--- src/rtl/mmio_store_responder_pkg.sv ---
// Shared register offsets and bit positions for the MMIO store responder.
package mmio_pkg;

    localparam logic [3:0] OFF_TXDATA = 4'h0;
    localparam logic [3:0] OFF_STATUS = 4'h4;
    localparam logic [3:0] OFF_CTRL   = 4'h8;

    localparam int unsigned ST_EMPTY = 16;
    localparam int unsigned ST_FULL  = 17;
    localparam int unsigned ST_OVF   = 18;

    localparam int unsigned CTRL_CLR_OVF = 0;
    localparam int unsigned CTRL_FLUSH   = 1;

endpackage

--- src/rtl/mmio_store_responder_sync_fifo.sv ---
// First-word-fall-through FIFO with push/pop/flush; flush takes priority over everything.
module sync_fifo #(
    parameter int unsigned N     = 32,
    parameter int unsigned DEPTH = 8,
    parameter int unsigned AW    = $clog2(DEPTH)
) (
    input  logic          clk,
    input  logic          reset,
    input  logic          push,
    input  logic          pop,
    input  logic          flush,
    input  logic [N-1:0]  wdata,
    output logic [N-1:0]  head,
    output logic [AW:0]   count,
    output logic          empty,
    output logic          full
);

    logic [N-1:0]  mem [DEPTH];
    logic [AW-1:0] wr_ptr_q, wr_ptr_d;
    logic [AW-1:0] rd_ptr_q, rd_ptr_d;
    logic [AW:0]   count_q, count_d;

    always_comb begin
        wr_ptr_d = wr_ptr_q;
        rd_ptr_d = rd_ptr_q;
        count_d  = count_q;
        if (flush) begin
            wr_ptr_d = '0;
            rd_ptr_d = '0;
            count_d  = '0;
        end else begin
            if (push) wr_ptr_d = wr_ptr_q + AW'(1);
            if (pop)  rd_ptr_d = rd_ptr_q + AW'(1);
            if (push && !pop)      count_d = count_q + (AW+1)'(1);
            else if (pop && !push) count_d = count_q - (AW+1)'(1);
        end
    end

    always_ff @(posedge clk or negedge reset) begin
        if (!reset) begin
            wr_ptr_q <= '0;
            rd_ptr_q <= '0;
            count_q  <= '0;
        end else begin
            wr_ptr_q <= wr_ptr_d;
            rd_ptr_q <= rd_ptr_d;
            count_q  <= count_d;
        end
    end

    // Storage is deliberately left out of reset.
    always_ff @(posedge clk) begin
        if (push && !flush) mem[wr_ptr_q] <= wdata;
    end

    assign head  = mem[rd_ptr_q];
    assign count = count_q;
    assign empty = (count_q == '0);
    assign full  = (count_q == (AW+1)'(DEPTH));

endmodule

--- src/rtl/mmio_store_responder.sv ---
// CPU-bus store responder: decodes a 3-register window, queues TXDATA stores into a FIFO.
module mmio_store_responder
    import mmio_pkg::*;
#(
    parameter int unsigned N     = 32,
    parameter logic [N-1:0] BASE = 32'h0000_0100,
    parameter int unsigned DEPTH = 8,
    parameter int unsigned AW    = $clog2(DEPTH)
) (
    input  logic         clk,
    input  logic         reset,
    input  logic         memwrite,
    input  logic [N-1:0] dataadr,
    input  logic [N-1:0] writedata,
    output logic [N-1:0] readdata,
    output logic         hit,
    output logic         out_valid,
    output logic [N-1:0] out_data,
    input  logic         out_ready,
    output logic         overflow
);

    logic          sel_tx, sel_status, sel_ctrl;
    logic          push, pop, flush, clr_ovf, drop;
    logic [N-1:0]  head;
    logic [AW:0]   count;
    logic          empty, full;
    logic [N-1:0]  status;
    logic          overflow_q, overflow_d;

    // Exact-match compares imply word alignment since BASE is word-aligned.
    assign sel_tx     = (dataadr == BASE + N'(OFF_TXDATA));
    assign sel_status = (dataadr == BASE + N'(OFF_STATUS));
    assign sel_ctrl   = (dataadr == BASE + N'(OFF_CTRL));
    assign hit        = sel_tx | sel_status | sel_ctrl;

    assign pop     = out_valid & out_ready;
    assign push    = memwrite & sel_tx & (~full | pop);
    assign drop    = memwrite & sel_tx & full & ~pop;
    assign flush   = memwrite & sel_ctrl & writedata[CTRL_FLUSH];
    assign clr_ovf = memwrite & sel_ctrl & writedata[CTRL_CLR_OVF];

    sync_fifo #(
        .N     (N),
        .DEPTH (DEPTH),
        .AW    (AW)
    ) u_fifo (
        .clk   (clk),
        .reset (reset),
        .push  (push),
        .pop   (pop),
        .flush (flush),
        .wdata (writedata),
        .head  (head),
        .count (count),
        .empty (empty),
        .full  (full)
    );

    always_comb begin
        overflow_d = overflow_q;
        if (clr_ovf)   overflow_d = 1'b0;
        else if (drop) overflow_d = 1'b1;
    end

    always_ff @(posedge clk or negedge reset) begin
        if (!reset) overflow_q <= 1'b0;
        else        overflow_q <= overflow_d;
    end

    always_comb begin
        status            = '0;
        status[AW:0]      = count;
        status[ST_EMPTY]  = empty;
        status[ST_FULL]   = full;
        status[ST_OVF]    = overflow_q;
    end

    always_comb begin
        readdata = '0;
        if (sel_tx && !empty) readdata = head;
        else if (sel_status)  readdata = status;
    end

    assign out_valid = ~empty;
    assign out_data  = head;
    assign overflow  = overflow_q;

endmodule

--- config.mk ---
export PLATFORM = asap7
export DESIGN_NAME = mmio_store_responder
export DESIGN_NICKNAME = d
export VERILOG_FILES = /design/src/rtl/mmio_store_responder_pkg.sv /design/src/rtl/mmio_store_responder_sync_fifo.sv /design/src/rtl/mmio_store_responder.sv
export SDC_FILE = /design/constraint.sdc
export NUM_CORES = 1
export LEC_CHECK = 0
export BUFFER_PORTS_ARGS = -buffer_cell BUFx3_ASAP7_75t_R
export CORE_ASPECT_RATIO = 1.25
export CORE_MARGIN = 1.2
export CORE_UTILIZATION = 45
export CORNER = TC
export CTS_BUF_LIST = BUFx16f_ASAP7_75t_R
export CTS_CLUSTER_SIZE = 40
export DETAILED_ROUTE_END_ITERATION = 7
export HOLD_SLACK_MARGIN = 15.0
export PLACE_DENSITY_LB_ADDON = 0.2
export SLEW_MARGIN = 0
export SYNTH_ARGS = -nofsm -noshare
export SYNTH_HDL_FRONTEND = slang
export SYNTH_SLANG_ARGS = --single-unit
export TNS_END_PERCENT = 100
--- constraint.sdc ---
# times in ps, capacitances in fF
create_clock -name clk -period 370 [get_ports clk]
set_clock_uncertainty 10 [all_clocks]
set_input_delay 37 -clock clk [delete_from_list [all_inputs] [get_ports clk]]
set_output_delay 37 -clock clk [all_outputs]
set_load 2 [all_outputs]
==> flow_summary.toml <==
[finish]
antenna_cells = 0
mostFrequentLayoutCells = "NAND2x1 (359), OA21x2 (285), DFFHQNx1 (256)"
fin_nets = 1780
final_layout_size_suffix_gt1_share_pct = 43.9
fillCellCount = 2223
design_area_um2 = 222
final_common_cell = "NAND2x1"
area_delta_synth_final_pct = 16.8

[clock_network]
cts_tree = "done"
cts_sinks = 267
clk_pin_slew_ps = 21
insertion_delay_ps = 72
ctsLongestPathBuffers = 3
cts_made_buffers = 16
cts_root_buffer = "BUFx16f"
htreeDepth = 1

[sta]
rsz0062_at_grt = "true"
fmax_mhz = 2400
relSlewSlack_pct = 64.8
hold_viol = 0
drv_slew = 0
fin_crit_sh_pct = 113
tightest_slew_ps = 113
tns_ps = -1540
setup_viol = 64
fin_crit_ps = 417
worst_slack_ps = -47.4

[critical_path]
cp_slowest_cell = "DFFASRHQNx1"
crit_chain = "BUFx12 -> OA211x2 -> OR3x1 -> OA21x2 -> AO32x1 -> BUFx3"
crit_path_end_kind = "output pin"
crit_type = "flop to output pin"
critical-path-max-stage-delay_ps = 73
crit_path_start_kind = "flop"
crit_fanout = 66
reg2regPathDepth = 7
cp_data_arrival_time_ps = 370
critPathRequiredTime_ps = 323

[grt]
grtUsageTotal_pct = 8.87
grt_pass1_vias = 12100
grt_first_pass_wirelength_mm = 6.21
grt_max_degree = 67
globalRouteOverflowTotal = 0

[floorplan]
io_pins = 135
coreArea_um2 = 415
row_count = 84
start_util_pct = 45.8
die_w_um = 20.8
die-area_um2 = 528
die-height_um = 25.4

[logic_synthesis]
postSynthCellCount = 1506
ys_ff_latch = 267
yosysWarnings = 1
syn_area_um2 = 190
synthFlopType = "DFFHQNx1"
synth_seq_area_share_pct = 41.4
synth_cell_types = 32
ys_async_sr_fraction_pct = 4.12
avgSynthCellArea_um2 = 0.126

[pwr]
power_density_mw_per_mm2 = 6890
power.leakage_uw = 0.265
ir_drop_mv = 3.41
finalPower_uw = 1530

[run_status]
violations = "setup timing"
status = "finished with violations"

[min_path]
whs_path_depth = 5
hold_path_class = "primary input to flop"

[placed_design]
dpl-instance-area_um2 = 204
port_buffers = 134
dpl.hpwl_mm = 2.53
gp_congestion = 0.535

[route]
avgRoutedWirePerCell_um = 2.19
vias = 13600
wirelength_mm = 4.13
drtAntennaViolNets = 0
first_pass_iters = 4
drc = 0
drt_iter0_drc = 227
vias_per_cell = 7.22

[run]
maxCapViolations = 0
## critical path, delay by kind of cell, from the launching register on
family | cells | cell delay (ps)
AO/OA/AOI/OAI | 3 | 112
buffers and inverters | 2 | 67
flip-flops | 1 | 73
AND/OR/NAND/NOR | 1 | 32
## power breakdown
| part | switching [uW] | internal [uW] |
|---|---|---|
| Combinational | 22.9 | 24.6 |
| Sequential | 0.00000124 | 841 |
| Clock | 314 | 328 |
## worst paths after layout
check	start	endpoint	slack, ps
hold / removal	dataadr[3]	overflow$_DFFE_PN0P_	22
min in group asynchronous	reset	u_fifo.wr_ptr_q[1]$_DFFE_PN0P_	30
max in group asynchronous	reset	u_fifo.wr_ptr_q[0]$_DFFE_PN0P_	295
setup reg to reg	u_fifo.count[0]$_DFFE_PN0P_	u_fifo.mem[2][12]$_DFFE_PP_	7
setup / recovery	u_fifo.rd_ptr_q[1]$_DFFE_PN0P_	readdata[16]	-47
hold reg to reg	u_fifo.mem[1][9]$_DFFE_PP_	u_fifo.mem[1][9]$_DFFE_PP_	56
## stage by stage
stage | hold WS (ps) | utilization, % | setup slack, ps | instances
floorplan | 5.84 | - | 0.362 | 1516
global placement | 26.2 | 49.2 | -16.9 | 1766
global route | 19.1 | 53.5 | -56.7 | 1888
finish | 21.7 | 53.5 | -47.4 | 1888
detailed placement | 26.4 | 49.2 | -18.3 | 1766
CTS | 16.1 | 52.2 | -42.4 | 1869
## state kept, by name, indices dropped and copies added (netlist names)
name	flops
u_fifo.mem	256
overflow	1
u_fifo.wr_ptr_q	3
u_fifo.rd_ptr_q	3
u_fifo.count	4
## layout make-up
cell class	instances	area, um2	share of cell area [%]
Clock buffer	17	5.45	2.45
Clock inverter	10	0.919	0.413
Sequential cell	267	78.8	35.5
Tie cell	11	0.481	0.217
Multi-Input combinational cell	981	95.1	42.8
Inverter	145	6.39	2.87
Timing Repair Buffer	289	30.2	13.6
Tap cell	168	4.90	2.20
## synth_stat cells, types with 4 or more instances
| cell type | number | area share, % |
|---|---|---|
| NAND2x1 | 364 | 17 |
| OA21x2 | 285 | 15 |
| DFFHQNx1 | 256 | 39 |
| INVx1 | 145 | 3.3 |
| OA211x2 | 103 | 6.3 |
| BUFx2 | 74 | 2.8 |
| AO21x1 | 54 | 2.5 |
| OR3x1 | 45 | 2.1 |
| AND2x2 | 36 | 1.7 |
| NOR2x1 | 32 | 1.5 |
| OR5x1 | 16 | 0.98 |
| BUFx3 | 15 | 0.69 |
| BUFx4f | 14 | 0.86 |
| DFFASRHQNx1 | 11 | 2.2 |
| OR4x1 | 10 | 0.54 |
| AND3x1 | 7 | 0.32 |
| AO32x1 | 7 | 0.43 |
| BUFx12f | 6 | 0.83 |
| OR2x2 | 4 | 0.18 |
## kinds of logic (layout without fill, tap and decap cells)
logic type | after synthesis | count (layout) | share of synthesized area [%]
AO/OA/AOI/OAI | 456 | 456 | 25.0
XOR/XNOR | 3 | 3 | 0.253
adder cells (fa/ha/maj) | 1 | 1 | 0.107
buffers and inverters | 257 | 461 | 8.78
flip-flops | 267 | 267 | 41.4
other | 1 | 11 | 0.0230
AND/OR/NAND/NOR | 521 | 521 | 24.4
## routing by layer
layer | GRT usage, % | routed length [um] | up-vias
M1 | - | - | 5374
M2 | 21.4 | 1690 | 7546
M3 | 18.3 | 2030 | 617
M4 | 1.47 | 304 | 93
M5 | 1.77 | 102 | 0
M6 | 0 | 0 | 0
M7 | 0 | 0 | -
## what timing repair did
item	CTS	global route
hold endpoints to repair	269	0
pin swaps	0	13
setup buffers	1	6
hold buffers	74	0
cloned	1	13
endpoints found under the setup margin	64	69
gates resized for setup	11	58
Power figures use the tool's default switching activity.
